$ cat src/rtl/kbd_pkg.sv
// Shared constants for the PS/2 keyboard slave: bus geometry, register map,
// STATUS bit layout and PS/2 frame shape.
package kbd_pkg;
    localparam int KBD_XLEN        = 32;
    localparam int KBD_SLAVE_WIDTH = 4;

    localparam logic [2:0] KBD_DATA   = 3'h0;
    localparam logic [2:0] KBD_STATUS = 3'h4;

    localparam int ST_NONEMPTY  = 0;
    localparam int ST_OVERFLOW  = 1;
    localparam int ST_PARERR    = 2;
    localparam int ST_COUNT_LSB = 4;

    localparam int         PS2_FRAME_LEN = 11;
    localparam logic [3:0] PS2_PAR_BIT   = 4'(PS2_FRAME_LEN - 2);
    localparam logic [3:0] PS2_STOP_BIT  = 4'(PS2_FRAME_LEN - 1);

    // Odd parity: data ones plus parity bit must total an odd number.
    function automatic logic odd_parity_ok(input logic [7:0] d, input logic p);
        return (^d) ^ p;
    endfunction
endpackage

$ cat src/rtl/ps2_rx.sv
// PS/2 line synchroniser and 11-bit frame shifter. Emits a one-cycle done
// pulse at the stop bit together with stop/parity status and the data byte.
module ps2_rx
    import kbd_pkg::*;
(
    input  logic       clk,
    input  logic       rst,
    input  logic       ps2_clk,
    input  logic       ps2_data,
    output logic [7:0] rx_byte,
    output logic       rx_done,
    output logic       rx_stop_ok,
    output logic       rx_par_ok,
    output logic [3:0] bitcnt
);
    logic [2:0] clk_sync;
    logic [2:0] dat_sync;
    logic       fall;
    logic       bit_in;
    logic [7:0] shift;
    logic       par_bit;

    // Sync chains idle high so reset never looks like a falling edge.
    always_ff @(posedge clk or negedge rst) begin
        if (!rst) begin
            clk_sync <= 3'b111;
            dat_sync <= 3'b111;
        end else begin
            clk_sync <= {clk_sync[1:0], ps2_clk};
            dat_sync <= {dat_sync[1:0], ps2_data};
        end
    end

    assign fall   = (clk_sync[2:1] == 2'b10);
    assign bit_in = dat_sync[1];

    always_ff @(posedge clk or negedge rst) begin
        if (!rst) begin
            bitcnt     <= 4'd0;
            shift      <= 8'd0;
            par_bit    <= 1'b0;
            rx_byte    <= 8'd0;
            rx_done    <= 1'b0;
            rx_stop_ok <= 1'b0;
            rx_par_ok  <= 1'b0;
        end else begin
            rx_done <= 1'b0;
            if (fall) begin
                if (bitcnt == 4'd0) begin
                    if (!bit_in) bitcnt <= 4'd1;
                end else if (bitcnt == PS2_STOP_BIT) begin
                    bitcnt     <= 4'd0;
                    rx_done    <= 1'b1;
                    rx_stop_ok <= bit_in;
                    rx_byte    <= shift;
                    rx_par_ok  <= odd_parity_ok(shift, par_bit);
                end else if (bitcnt == PS2_PAR_BIT) begin
                    par_bit <= bit_in;
                    bitcnt  <= bitcnt + 4'd1;
                end else begin
                    shift  <= {bit_in, shift[7:1]};
                    bitcnt <= bitcnt + 4'd1;
                end
            end
        end
    end
endmodule

$ cat src/rtl/ps2_keyboard_slave.sv
// PS/2 keyboard bus slave: scan-code FIFO, DATA/STATUS registers, 1-cycle
// ready handshake. Define KBD_PARITY_CHECK_EN to drop bad-parity frames.
module ps2_keyboard_slave
    import kbd_pkg::*;
#(
    parameter int XLEN        = KBD_XLEN,
    parameter int SLAVE_WIDTH = KBD_SLAVE_WIDTH,
    parameter int FIFO_DEPTH  = 16
) (
    input  logic                        clk,
    input  logic                        rst,
    input  logic                        ps2_clk,
    input  logic                        ps2_data,
    input  logic                        slave_req,
    input  logic                        slave_wen,
    input  logic [XLEN-SLAVE_WIDTH-1:0] slave_addr,
    input  logic [2:0]                  slave_mode,
    input  logic [XLEN-1:0]             slave_dat_i,
    output logic [XLEN-1:0]             slave_dat_o,
    output logic                        slave_ready,
    output logic                        overflow_o,
    output logic [7:0]                  keycode_o,
    output logic [3:0]                  state_o
);
    localparam int         PW    = $clog2(FIFO_DEPTH);
    localparam logic [PW:0] DEPTH = (PW+1)'(FIFO_DEPTH);

    logic [7:0] rx_byte;
    logic       rx_done, rx_stop_ok, rx_par_ok;

    ps2_rx u_rx (
        .clk        (clk),
        .rst        (rst),
        .ps2_clk    (ps2_clk),
        .ps2_data   (ps2_data),
        .rx_byte    (rx_byte),
        .rx_done    (rx_done),
        .rx_stop_ok (rx_stop_ok),
        .rx_par_ok  (rx_par_ok),
        .bitcnt     (state_o)
    );

    logic [7:0]      mem [FIFO_DEPTH];
    logic [PW-1:0]   rd_ptr, wr_ptr;
    logic [PW:0]     count;
    logic            empty, full, frame_ok, push, pop;
    logic            accept, is_data, is_status, wr_status;
    logic [2:0]      reg_off;
    logic [XLEN-1:0] status_word, rd_word;

    assign accept    = slave_req & ~slave_ready;
    assign reg_off   = {slave_addr[2], 2'b00};
    assign is_data   = (reg_off == KBD_DATA);
    assign is_status = (reg_off == KBD_STATUS);
    assign wr_status = accept & slave_wen & is_status;

    assign empty = (count == '0);
    assign full  = (count == DEPTH);
    assign pop   = accept & ~slave_wen & is_data & ~empty;
    // Pop frees a slot in the same cycle, so full+pop+push still lands.
    assign push  = frame_ok & (~full | pop);

`ifdef KBD_PARITY_CHECK_EN
    logic par_err;
    assign frame_ok = rx_done & rx_stop_ok & rx_par_ok;

    always_ff @(posedge clk or negedge rst) begin
        if (!rst)                        par_err <= 1'b0;
        else if (rx_done & ~rx_par_ok)   par_err <= 1'b1;
        else if (wr_status)              par_err <= 1'b0;
    end
`else
    assign frame_ok = rx_done & rx_stop_ok;
`endif

    always_comb begin
        status_word                    = '0;
        status_word[ST_COUNT_LSB +: 8] = 8'(count);
        status_word[ST_OVERFLOW]       = overflow_o;
        status_word[ST_NONEMPTY]       = ~empty;
`ifdef KBD_PARITY_CHECK_EN
        status_word[ST_PARERR]         = par_err;
`endif
    end

    always_comb begin
        rd_word = '0;
        if (is_status)   rd_word = status_word;
        else if (!empty) rd_word = XLEN'(mem[rd_ptr]);
    end

    always_ff @(posedge clk) begin
        if (push) mem[wr_ptr] <= rx_byte;
    end

    always_ff @(posedge clk or negedge rst) begin
        if (!rst) begin
            rd_ptr     <= '0;
            wr_ptr     <= '0;
            count      <= '0;
            overflow_o <= 1'b0;
            keycode_o  <= 8'd0;
        end else begin
            if (pop)  rd_ptr <= rd_ptr + PW'(1);
            if (push) wr_ptr <= wr_ptr + PW'(1);
            if (push & ~pop)      count <= count + (PW+1)'(1);
            else if (pop & ~push) count <= count - (PW+1)'(1);
            if (frame_ok) keycode_o <= rx_byte;
            if (frame_ok & full & ~pop) overflow_o <= 1'b1;
            else if (wr_status)         overflow_o <= 1'b0;
        end
    end

    always_ff @(posedge clk or negedge rst) begin
        if (!rst) begin
            slave_ready <= 1'b0;
            slave_dat_o <= '0;
        end else begin
            slave_ready <= accept;
            if (accept) slave_dat_o <= slave_wen ? '0 : rd_word;
        end
    end

    logic unused_bits;
`ifdef KBD_PARITY_CHECK_EN
    assign unused_bits = ^{slave_mode, slave_dat_i, slave_addr[XLEN-SLAVE_WIDTH-1:3],
                           slave_addr[1:0]};
`else
    assign unused_bits = ^{slave_mode, slave_dat_i, slave_addr[XLEN-SLAVE_WIDTH-1:3],
                           slave_addr[1:0], rx_par_ok};
`endif
endmodule

$ cat config.mk
export PLATFORM = ihp-sg13g2
export DESIGN_NAME = ps2_keyboard_slave
export DESIGN_NICKNAME = d
export VERILOG_FILES = /design/src/rtl/kbd_pkg.sv /design/src/rtl/ps2_rx.sv /design/src/rtl/ps2_keyboard_slave.sv
export SDC_FILE = /design/constraint.sdc
export NUM_CORES = 1
export LEC_CHECK = 0
export ABC_AREA = 1
export BUFFER_PORTS_ARGS = -buffer_cell sg13g2_buf_4
export CAP_MARGIN = 40
export CELL_PAD_IN_SITES_DETAIL_PLACEMENT = 2
export CELL_PAD_IN_SITES_GLOBAL_PLACEMENT = 2
export CORE_ASPECT_RATIO = 0.5
export CORE_MARGIN = 24
export CORE_UTILIZATION = 35
export DETAILED_ROUTE_END_ITERATION = 12
export GPL_ROUTABILITY_DRIVEN = 0
export PLACE_DENSITY = 0.81
export SYNTH_ARGS = -nofsm -noshare
export SYNTH_HDL_FRONTEND = slang
export SYNTH_SLANG_ARGS = --single-unit
$ cat constraint.sdc
create_clock -name clk -period 1.3 [get_ports clk]
set_input_delay 0.13 -clock clk [delete_from_list [all_inputs] [get_ports clk]]
set_output_delay 0.13 -clock clk [all_outputs]
set_load 0.02 [all_outputs]
==> flow_summary_export.csv, run 1 <==
group,metric,value,unit
run_status,status,"finished, violations left",
run_status,violations,"fanout limit, setup timing",
place,post-place-ws,-123,ps
cells_and_area,nFillCells,2569,
clock_tree,cts_max_path_buffers,3,
pwr,vdd_drop_max,25.7,mV
logic_synthesis,synth_most_common_cell,"nand2_1",
global_route,grt_use_total,9.44,%
cells_and_area,fin_area,0.0221,mm²
routing,totalWireLength,59700,µm
sta,setup_ws,-322,ps
logic_synthesis,synth_compound_area_share,14.0,%
die,io_pins,115,
sta,fmax,617,MHz
die,row_count,38,
clock_tree,cts_root_buffer,"buf_16",
sta,fin_skew,8.10,ps
pwr,leakage,1470,nW
place,dpl_cell_area,0.0182,mm²
global_route,grt_pass1_vias,8878,
critical_path,endpoint_kind,"flop",
routing,drcViolationCount,0,
sta,worst_slew_pin_slew,319,ps
die,chipHeight,198,µm
sta,relSlewSlack,87.3,%
logic_synthesis,synthTopCellsByCount,"nand2_1 (188), dfrbpq_1 (187), o21ai_1 (165), nand3_1 (67), nand2b_1 (64)",
routing,wl_per_cell,45.5,µm
cells_and_area,fin_nets,1379,
critical_path,cpMostUsedCell,"nand2_2",
cells_and_area,drive_above_1_share,24.3,%
global_route,grt_antenna_before_repair,0,
critical_path,crit_fanout,4,
critical_path,cp.required,1450,ps
place,hpwl,28500,µm
sta,min_period_over_period,125,%
critical_path,start_kind,"flop",
global_route,grt_pass1_wl,73700,µm
routing,dr.pass1.iters,4,
die,initial_core_util,36.5,%
logic_synthesis,synth_top_area_cell,"dfrbpq_1",
clock_tree,clk_pin_slew_worst_paths,20,ps
sta,period_needed,1620,ps
clock_tree,cts_tree,"done",
cells_and_area,diodes,0,
logic_synthesis,synth_mux_area_share,0,%
logic_synthesis,synth.avg_cell_area,16.7,µm²
routing,vias_per_cell,6.83,
logic_synthesis,synth_area,0.0157,mm²
routing,drt_iter0_drc,758,
logic_synthesis,synth_area_leaders,"dfrbpq_1 (58%), o21ai_1 (9.5%), nand2_1 (8.7%)",
cells_and_area,synthToLayoutAreaGrowth,40.6,%
critical_path,worstPathCellList,"nor2_2 -> nand3_1 -> nand4_1 -> nand2_2 -> nand2_2 -> buf_1 -> nor3_2 -> buf_8 -> nand2_2 -> buf_8 -> o21ai_1",
global_route,grt.overflow.total,0,
clock_tree,cts.sinks,187,
sta,fanout_violations,1,
logic_synthesis,netlist_instances,941,
die,fp.dieW,348,µm
logic_synthesis,synth_comb_area_leader,"simple AND/OR/NAND/NOR gates",
logic_synthesis,synthSimpleGateAreaFrac,20.2,%
logic_synthesis,synth-main-ff-cell,"dfrbpq_1",
logic_synthesis,ys_seq_elements,187,
min_path,hold_class,"in2async",
die,nWellTaps,0,
routing,antenna_left,0,
sta,slew_viol_final,0,
critical_path,cpPeakStageDelay,200,ps
clock_tree,clock_latency,300,ps
job,max_cap_viol_count,0,
critical_path,worstPathArrival,1770,ps
critical_path,critPathKind,"reg2reg",
logic_synthesis,synth_top_area_share,58.3,%
place,port_buffers,29,
logic_synthesis,ys_seq_area_share,58.3,%
logic_synthesis,synth_xor_area_share,1.29,%
pwr,powerDensity,996,mW/mm²
clock_tree,htree_levels,5,
sta,hold_viol,0,
logic_synthesis,netlist-cell-type-count,29,
critical_path,cp_slowest_cell,"dfrbpq_2",
die,dieArea,0.0687,mm²
clock_tree,cts_made_buffers,49,
global_route,grt_max_degree,17,
sta,grt_setup_unrepaired,"true",
pwr,finalPower,22.0,mW
sta,setup_violations,147,
die,coreArea,0.0430,mm²
routing,vias,8971,
logic_synthesis,ys_warn_count,1,
-- cells in the final DEF, fill, tap and decap left out, types with 11 or more instances in the layout --
master    netlist  routed
a21oi_2         2      17
buf_4          17      40
nand2_2        20      80
buf_2           1      35
o21ai_1       165     165
a22oi_1        21      21
a21oi_1        39      24
buf_8           0      58
tiehi           1     128
tielo           1      23
dfrbpq_1      187     181
nor2_2          7      11
nand2b_1       64      64
xnor2_1        12      12
buf_16          0      55
buf_1          58     104
nand3_1        67      67
nand2_1       188     128
inv_1          51      52
-- path summary, 6_finish.rpt --
kind	cells past startpoint	slack, ps	end	startpoint
worst max-delay path	11	-320	mem[10][3]$_DFFE_PP_	count[1]$_DFFE_PN0P_
worst min-delay path	1	30	u_rx.bitcnt[2]$_DFFE_PN0P_	rst
worst max register to register	11	-320	mem[10][3]$_DFFE_PP_	count[1]$_DFFE_PN0P_
worst min register to register	0	210	u_rx.clk_sync[1]$_DFF_PN1_	u_rx.clk_sync[0]$_DFF_PN1_
max in group asynchronous	3	770	wr_ptr[1]$_DFFE_PN0P_	rst
min in group clk	4	140	overflow_o$_DFFE_PN0P_	slave_wen
-- sequential cells by signal, summed over array words and instances (netlist names) --
| signal | cells |
|---|---|
| count | 5 |
| keycode_o | 8 |
| mem | 128 |
| overflow_o | 1 |
| rd_ptr | 4 |
| slave_dat_o | 9 |
| slave_ready | 1 |
| u_rx.bitcnt | 4 |
| u_rx.clk_sync | 3 |
| u_rx.dat_sync | 2 |
| u_rx.rx_byte | 8 |
| u_rx.rx_done | 1 |
| u_rx.rx_stop_ok | 1 |
| u_rx.shift | 8 |
| wr_ptr | 4 |
-- what timing repair did --
action	4_1_cts	5_1_grt
hold buffers	2	0
resized for setup	61	128
endpoints found under the hold margin	2	0
setup buffers	46	28
pin swaps	15	47
setup endpoints to repair	136	154
-- kinds of logic after synthesis --
kind of cell / count (synthesis)
AND/OR/NAND/NOR: 377
buffers and inverters: 128
XOR/XNOR: 14
flip-flops: 187
other: 2
AO/OA/AOI/OAI: 233
-- report_power, final --
group | switching (mW) | internal, mW
registers | 0.265 | 8.39
logic | 3.22 | 2.16
clock network | 2.47 | 5.48
total | 5.96 | 16.0
-- worst max-delay path, delay by kind of cell (launching register included) --
family / cells / cell delay (ps)
buf+inv: 3 / 380
simple gates: 7 / 760
flops: 1 / 200
compound gates: 1 / 120
-- layer usage --
layer	vias to the layer above	global-route usage [%]	wire, µm
Metal1	3855	-	-
Metal2	4632	25.5	32500
Metal3	478	13.2	22600
Metal4	6	0.398	4510
Metal5	-	0.0788	73
-- final cells by class --
type                       count  area [µm²]  area share [%]
clock buffer                  49        2220            10.1
tie                          151        1100            4.97
multi-input combinational    624        5920            26.8
sequential                   187        9170            41.6
timing repair buffer         245        3330            15.1
clock inverter                 5        27.2           0.123
inverter                      52         307            1.39
-- stage by stage --
stage                     cells  TNS [ps]  utilization [%]  hold WS (ps)
after global placement     1194     -1590             42.3           184
after floorplan            1090         0                -           181
after detailed placement   1194     -5470             42.3           185
final                      1313    -32050             51.3          34.8
after CTS                  1293     -6930             49.1          6.25
after global routing       1313    -45290             51.3         0.703
Note: power is estimated with default switching activity, not from simulation.
==> run 2: changes to the inputs <==
Settings changed: CTS_BUF_LIST set to sg13g2_buf_16, HOLD_SLACK_MARGIN set to 0.15.
==> flow_summary_export.csv, run 2 (synthesis gave the netlist of run 1 again) <==
group,metric,value,unit
routing,vias_per_cell,6.78,
clock_tree,cts.sinks,187,
global_route,grt_use_total,9.57,%
place,port_buffers,29,
clock_tree,cts_root_buffer,"buf_16",
global_route,grt_antenna_before_repair,0,
cells_and_area,largest_register_ffs,128,
routing,wl_per_cell,44.7,µm
pwr,powerDensity,991,mW/mm²
cells_and_area,nFillCells,2578,
place,hpwl,28500,µm
pwr,leakage,1480,nW
min_path,hp-start,"slave_wen",
critical_path,cpPeakStageDelay,210,ps
pwr,finalPower,21.7,mW
sta,min_period_over_period,131,%
routing,drt_iter0_drc,862,
place,dpl_cell_area,0.0182,mm²
clock_tree,htree_levels,5,
sta,grt_setup_unrepaired,"true",
cells_and_area,diodes,0,
critical_path,r2r-start,"count[0]$_DFFE_PN0P_",
clock_tree,clk_pin_slew_worst_paths,20,ps
clock_tree,cts_tree,"done",
cells_and_area,synthToLayoutAreaGrowth,39.4,%
min_path,hold_class,"in2reg",
pwr,vdd_drop_max,19.6,mV
routing,dr_wl_metal3,21800,µm
die,io_pins,115,
run_status,status,"finished, violations left",
place,post-place-ws,-123,ps
routing,wl_metal4,3730,µm
critical_path,critPathKind,"reg2reg",
sta,fin_skew,10.5,ps
clock_tree,cts_max_path_buffers,3,
routing,drcViolationCount,0,
sta,hold_viol,0,
die,chipHeight,198,µm
sta,period_needed,1700,ps
die,coreArea,0.0430,mm²
cells_and_area,final_common_cell,"dfrbpq_1",
cells_and_area,regMostFlops,"mem",
cells_and_area,top_regs,"mem x128, slave_dat_o x9",
routing,vias,8936,
sta,hold_slack,172,ps
die,initial_core_util,36.5,%
critical_path,startpoint,"count[0]$_DFFE_PN0P_",
sta,tns,-38620,ps
critical_path,cp.required,1430,ps
critical_path,crit_fanout,8,
routing,antenna_left,0,
clock_tree,cts_made_buffers,49,
critical_path,worstPathArrival,1830,ps
cells_and_area,fin_nets,1384,
critical_path,cpMostUsedCell,"nand2_2",
sta,fanout_violations,1,
sta,slew_viol_final,0,
die,row_count,38,
job,max_cap_viol_count,0,
sta,worst_slew_pin_slew,335,ps
critical_path,worstPathCellList,"nor2_2 -> nand3_1 -> nand4_1 -> nand2_2 -> nand2_2 -> buf_2 -> nor3_2 -> buf_8 -> nand2_2 -> buf_8 -> o21ai_1",
sta,fmax,588,MHz
die,nWellTaps,0,
critical_path,cp_num_buf_inv,3,
routing,wl_metal2,33300,µm
global_route,grt.overflow.total,0,
clock_tree,clock_latency,300,ps
run_status,violations,"fanout limit, setup timing",
routing,dr.pass1.iters,5,
critical_path,cp_slowest_cell,"nand4_1",
cells_and_area,fin_area,0.0219,mm²
global_route,grt_max_degree,17,
routing,totalWireLength,58900,µm
cells_and_area,final_cell_mix,"dfrbpq_1 (182), o21ai_1 (165), nand2_1 (137), tiehi (128), buf_1 (112)",
global_route,grt_pass1_vias,8857,
global_route,grt_pass1_wl,74600,µm
critical_path,endpoint_kind,"flop",
cells_and_area,drive_above_1_share,22.5,%
sta,setup_ws,-401,ps
sta,relSlewSlack,86.6,%
critical_path,start_kind,"flop",
sta,setup_violations,144,
die,dieArea,0.0687,mm²
die,fp.dieW,348,µm
critical_path,crit_family,"simple AND/OR/NAND/NOR gates",
-- run 2: cell types whose count changed in the layout (fill, tap and decap cells not counted), moves of 4 or more --
cell,before,now
nand2_1,128,137
nand2_2,80,71
buf_1,104,112
buf_8,58,52
a21oi_1,24,29
a21oi_2,17,12
dlygate4sd3_1,2,6
-- run 2: metrics by stage --
| stage | std cells | utilization [%] |
|---|---|---|
| after CTS | 1296 | 49.2 |
| after floorplan | 1090 | - |
| after detailed placement | 1194 | 42.3 |
| after global placement | 1194 | 42.3 |
| after global routing | 1318 | 50.9 |
| final | 1318 | 50.9 |
-- run 2: worst paths after layout --
check	endpoint	slack, ps	depth (start not counted)
hold reg to reg	u_rx.dat_sync[1]$_DFF_PN1_	190	0
max in group asynchronous	wr_ptr[2]$_DFFE_PN0P_	320	4
min in group asynchronous	u_rx.bitcnt[2]$_DFFE_PN0P_	430	2
setup reg to reg	mem[1][0]$_DFFE_PP_	-400	11
hold / removal	slave_dat_o[8]$_DFFE_PN0P_	170	4
setup / recovery	mem[1][0]$_DFFE_PP_	-400	11
-- run 2: timing repair --
action / 4_1_cts / 5_1_grt
endpoints found under the setup margin: 136 / 161
setup buffers: 46 / 36
hold endpoints to repair: 6 / 1
resized for setup: 61 / 95
pin swaps: 15 / 28
hold buffers: 5 / 1
-- run 2: worst min-delay path: cells and delay by family --
family,cells,cell delay (ps)
and+or+nand+nor,2,180
buffers and inverters,1,70
AOI/OAI and AO/OA,1,50
-- run 2: metal layers --
| metal | global-route usage, % | share of wire [%] |
|---|---|---|
| Metal2 | 26.3 | 57 |
| Metal3 | 13.1 | 37 |
| Metal4 | 0.392 | 6.3 |
| Metal5 | 0 | 0 |
-- run 2: area by class of cell --
class | instances | area (µm²) | area share (%)
timing repair buffer | 250 | 3200 | 14.6
clock inverter | 5 | 27.2 | 0.124
tie | 151 | 1100 | 5.01
inverter | 52 | 307 | 1.40
clock buffer | 49 | 2220 | 10.2
sequential | 187 | 9170 | 41.9
multi-input combinational | 624 | 5860 | 26.8
-- run 2: report_power, final --
group | internal [mW] | total, mW | switching [mW]
Clock | 5.48 | 8.00 | 2.52
Combinational | 1.94 | 5.03 | 3.09
Sequential | 8.39 | 8.66 | 0.271
==> run 3: changes to the inputs <==
Settings changed: CAP_MARGIN 40 to 15, PLACE_DENSITY 0.81 to 0.89.
==> flow_summary_export.csv, run 3 (synthesis gave the netlist of run 1 again) <==
group,metric,value,unit
pwr,vdd_drop_max,102,mV
pwr,leakage,1470,nW
critical_path,worstPathCellList,"nor2_2 -> nand3_1 -> nand4_1 -> nand2_2 -> nand2_2 -> buf_1 -> nor3_2 -> buf_1 -> nand2_2 -> buf_4 -> o21ai_1",
global_route,top_usage_layer,"Metal2",
sta,grt_setup_unrepaired,"true",
global_route,grt_max_degree,17,
sta,min_period_over_period,132,%
pwr,internal_power,16.3,mW
global_route,grt_pass1_wl,82700,µm
critical_path,r2r-end,"mem[8][5]$_DFFE_PP_",
sta,period_needed,1720,ps
die,initial_core_util,36.5,%
critical_path,cpPeakStageDelay,200,ps
critical_path,reg2reg_slack,-420,ps
pwr,p_sw_share,27.6,%
routing,drt_iter0_drc,921,
sta,fmax,582,MHz
clock_tree,cts_tree,"done",
clock_tree,cts_max_path_buffers,3,
sta,setup_violations,146,
critical_path,critPathKind,"reg2reg",
routing,antenna_left,0,
pwr,seqPwrFrac,38.6,%
die,fp.dieW,348,µm
critical_path,r2r-start,"count[3]$_DFFE_PN0P_",
run_status,status,"finished, violations left",
pwr,powerDensity,1000,mW/mm²
min_path,hold_depth,0,
sta,hold_viol,0,
routing,wl_per_cell,49.2,µm
routing,dr.pass1.iters,4,
clock_tree,cts_made_buffers,49,
pwr,power_frac_clock,35.8,%
clock_tree,cts.sinks,187,
die,dieArea,0.0687,mm²
global_route,grtUsagemetal4,0.996,%
die,io_pins,115,
cells_and_area,largest_register_ffs,128,
place,dp_cells,1186,
sta,worst_slew_pin_slew,420,ps
job,max_cap_viol_count,0,
critical_path,crit_fanout,8,
cells_and_area,diodes,0,
clock_tree,clk_pin_slew_worst_paths,30,ps
routing,vias,9230,
critical_path,cpMostUsedCell,"nand2_2",
cells_and_area,synthToLayoutAreaGrowth,43.3,%
sta,relSlewSlack,83.2,%
critical_path,endpoint_kind,"flop",
clock_tree,cts_root_buffer,"buf_16",
pwr,power_frac_comb,25.6,%
global_route,use_metal2,28.8,%
routing,drcViolationCount,0,
sta,fanout_violations,1,
sta,tns,-36870,ps
clock_tree,htree_levels,5,
place,hpwl,29200,µm
routing,totalWireLength,64700,µm
cells_and_area,fin_nets,1380,
routing,wl_metal2,33800,µm
clock_tree,clock_latency,300,ps
sta,setup_ws,-419,ps
die,nWellTaps,0,
cells_and_area,drive_above_1_share,25.2,%
critical_path,crit_family,"simple AND/OR/NAND/NOR gates",
min_path,hold_class,"reg2reg",
global_route,grt_use_total,10.8,%
cells_and_area,fin_cells,1315,
min_path,hp-start,"u_rx.clk_sync[0]$_DFF_PN1_",
die,coreArea,0.0430,mm²
critical_path,cp.required,1420,ps
min_path,hold_path_end,"u_rx.clk_sync[1]$_DFF_PN1_",
routing,vias_per_cell,7.02,
pwr,finalPower,22.5,mW
die,row_count,38,
run_status,violations,"fanout limit, setup timing",
place,dpl_cell_area,0.0180,mm²
global_route,grt_use_metal3,15.1,%
cells_and_area,final_common_cell,"dfrbpq_1",
place,port_buffers,29,
routing,wl_metal4,4860,µm
critical_path,worstPathArrival,1840,ps
pwr,p_sw,6.21,mW
critical_path,cp_slowest_cell,"dfrbpq_2",
global_route,grt_pass1_vias,9219,
cells_and_area,top_regs,"mem x128, slave_dat_o x9",
cells_and_area,final_cell_mix,"dfrbpq_1 (181), o21ai_1 (165), tiehi (128), nand2_1 (123), buf_1 (97)",
critical_path,start_kind,"flop",
routing,dr_wl_metal3,26000,µm
critical_path,ff2ff_path_depth,11,
global_route,grt.overflow.total,0,
die,chipHeight,198,µm
critical_path,cp_num_buf_inv,3,
sta,slew_viol_final,0,
global_route,grt_antenna_before_repair,0,
sta,fin_skew,10.8,ps
cells_and_area,regMostFlops,"mem",
cells_and_area,fin_area,0.0225,mm²
==> run 3: area by class of cell <==
class | count | area (µm²)
Timing Repair Buffer | 246 | 3710
Sequential cell | 187 | 9170
Clock inverter | 6 | 32.7
Fill cell | 2502 | 20500
Multi-Input combinational cell | 624 | 5950
Clock buffer | 49 | 2220
Inverter | 52 | 319
Tie cell | 151 | 1100
==> run 3: how the worst max path moves through the flow <==
stage	from	to	slack [ps]	depth (start not counted)
after floorplan	slave_ready$_DFF_PN0_	mem[14][1]$_DFFE_PP_	6	11
after global placement	rd_ptr[0]$_DFFE_PN0P_	slave_dat_o[1]$_DFFE_PN0P_	-60	7
after detailed placement	rd_ptr[0]$_DFFE_PN0P_	slave_dat_o[3]$_DFFE_PN0P_	-220	10
after CTS	count[0]$_DFFE_PN0P_	mem[4][3]$_DFFE_PP_	-130	11
after global routing	count[4]$_DFFE_PN0P_	mem[8][5]$_DFFE_PP_	-510	11
final	count[3]$_DFFE_PN0P_	mem[8][5]$_DFFE_PP_	-420	11
==> run 3: layer usage <==
metal	up-vias	part of all wire, %
Metal3	541	40
Metal1	3866	-
Metal2	4817	52
Metal5	-	0.090
Metal4	6	7.5
==> run 3: per-stage QoR <==
| stage | setup WS [ps] | utilization (%) | hold slack, ps |
|---|---|---|---|
| after floorplan | 5.84 | - | 181 |
| after global placement | -61.5 | 41.7 | 185 |
| after detailed placement | -219 | 41.7 | 187 |
| after CTS | -133 | 49.6 | 178 |
| after global routing | -512 | 52.3 | 201 |
| final | -419 | 52.3 | 193 |
==> run 3: worst register-to-register path, stage by stage, from the launching register on <==
cell      delay [ps]
dfrbpq_2         200
nor2_2            60
nand3_1           50
nand4_1          160
nand2_2           80
nand2_2          130
buf_1            120
nor3_2           170
buf_1            140
nand2_2          110
buf_4            150
o21ai_1          180
==> run 3: power by group through the flow <==
stage | registers, mW | logic, mW | clock network, mW
after floorplan | 8.67 | 1.77 | 0
after global placement | 8.62 | 3.38 | 0
after detailed placement | 8.65 | 3.55 | 0
after CTS | 8.64 | 4.28 | 7.81
after global routing | 8.72 | 6.03 | 8.24
final | 8.69 | 5.77 | 8.05
==> run 3: timing repair <==
item	4_1_cts	5_1_grt
setup buffers	34	44
hold buffers	7	0
resized for setup	135	108
pin swaps	29	46
hold endpoints to repair	12	0
endpoints found under the setup margin	142	155
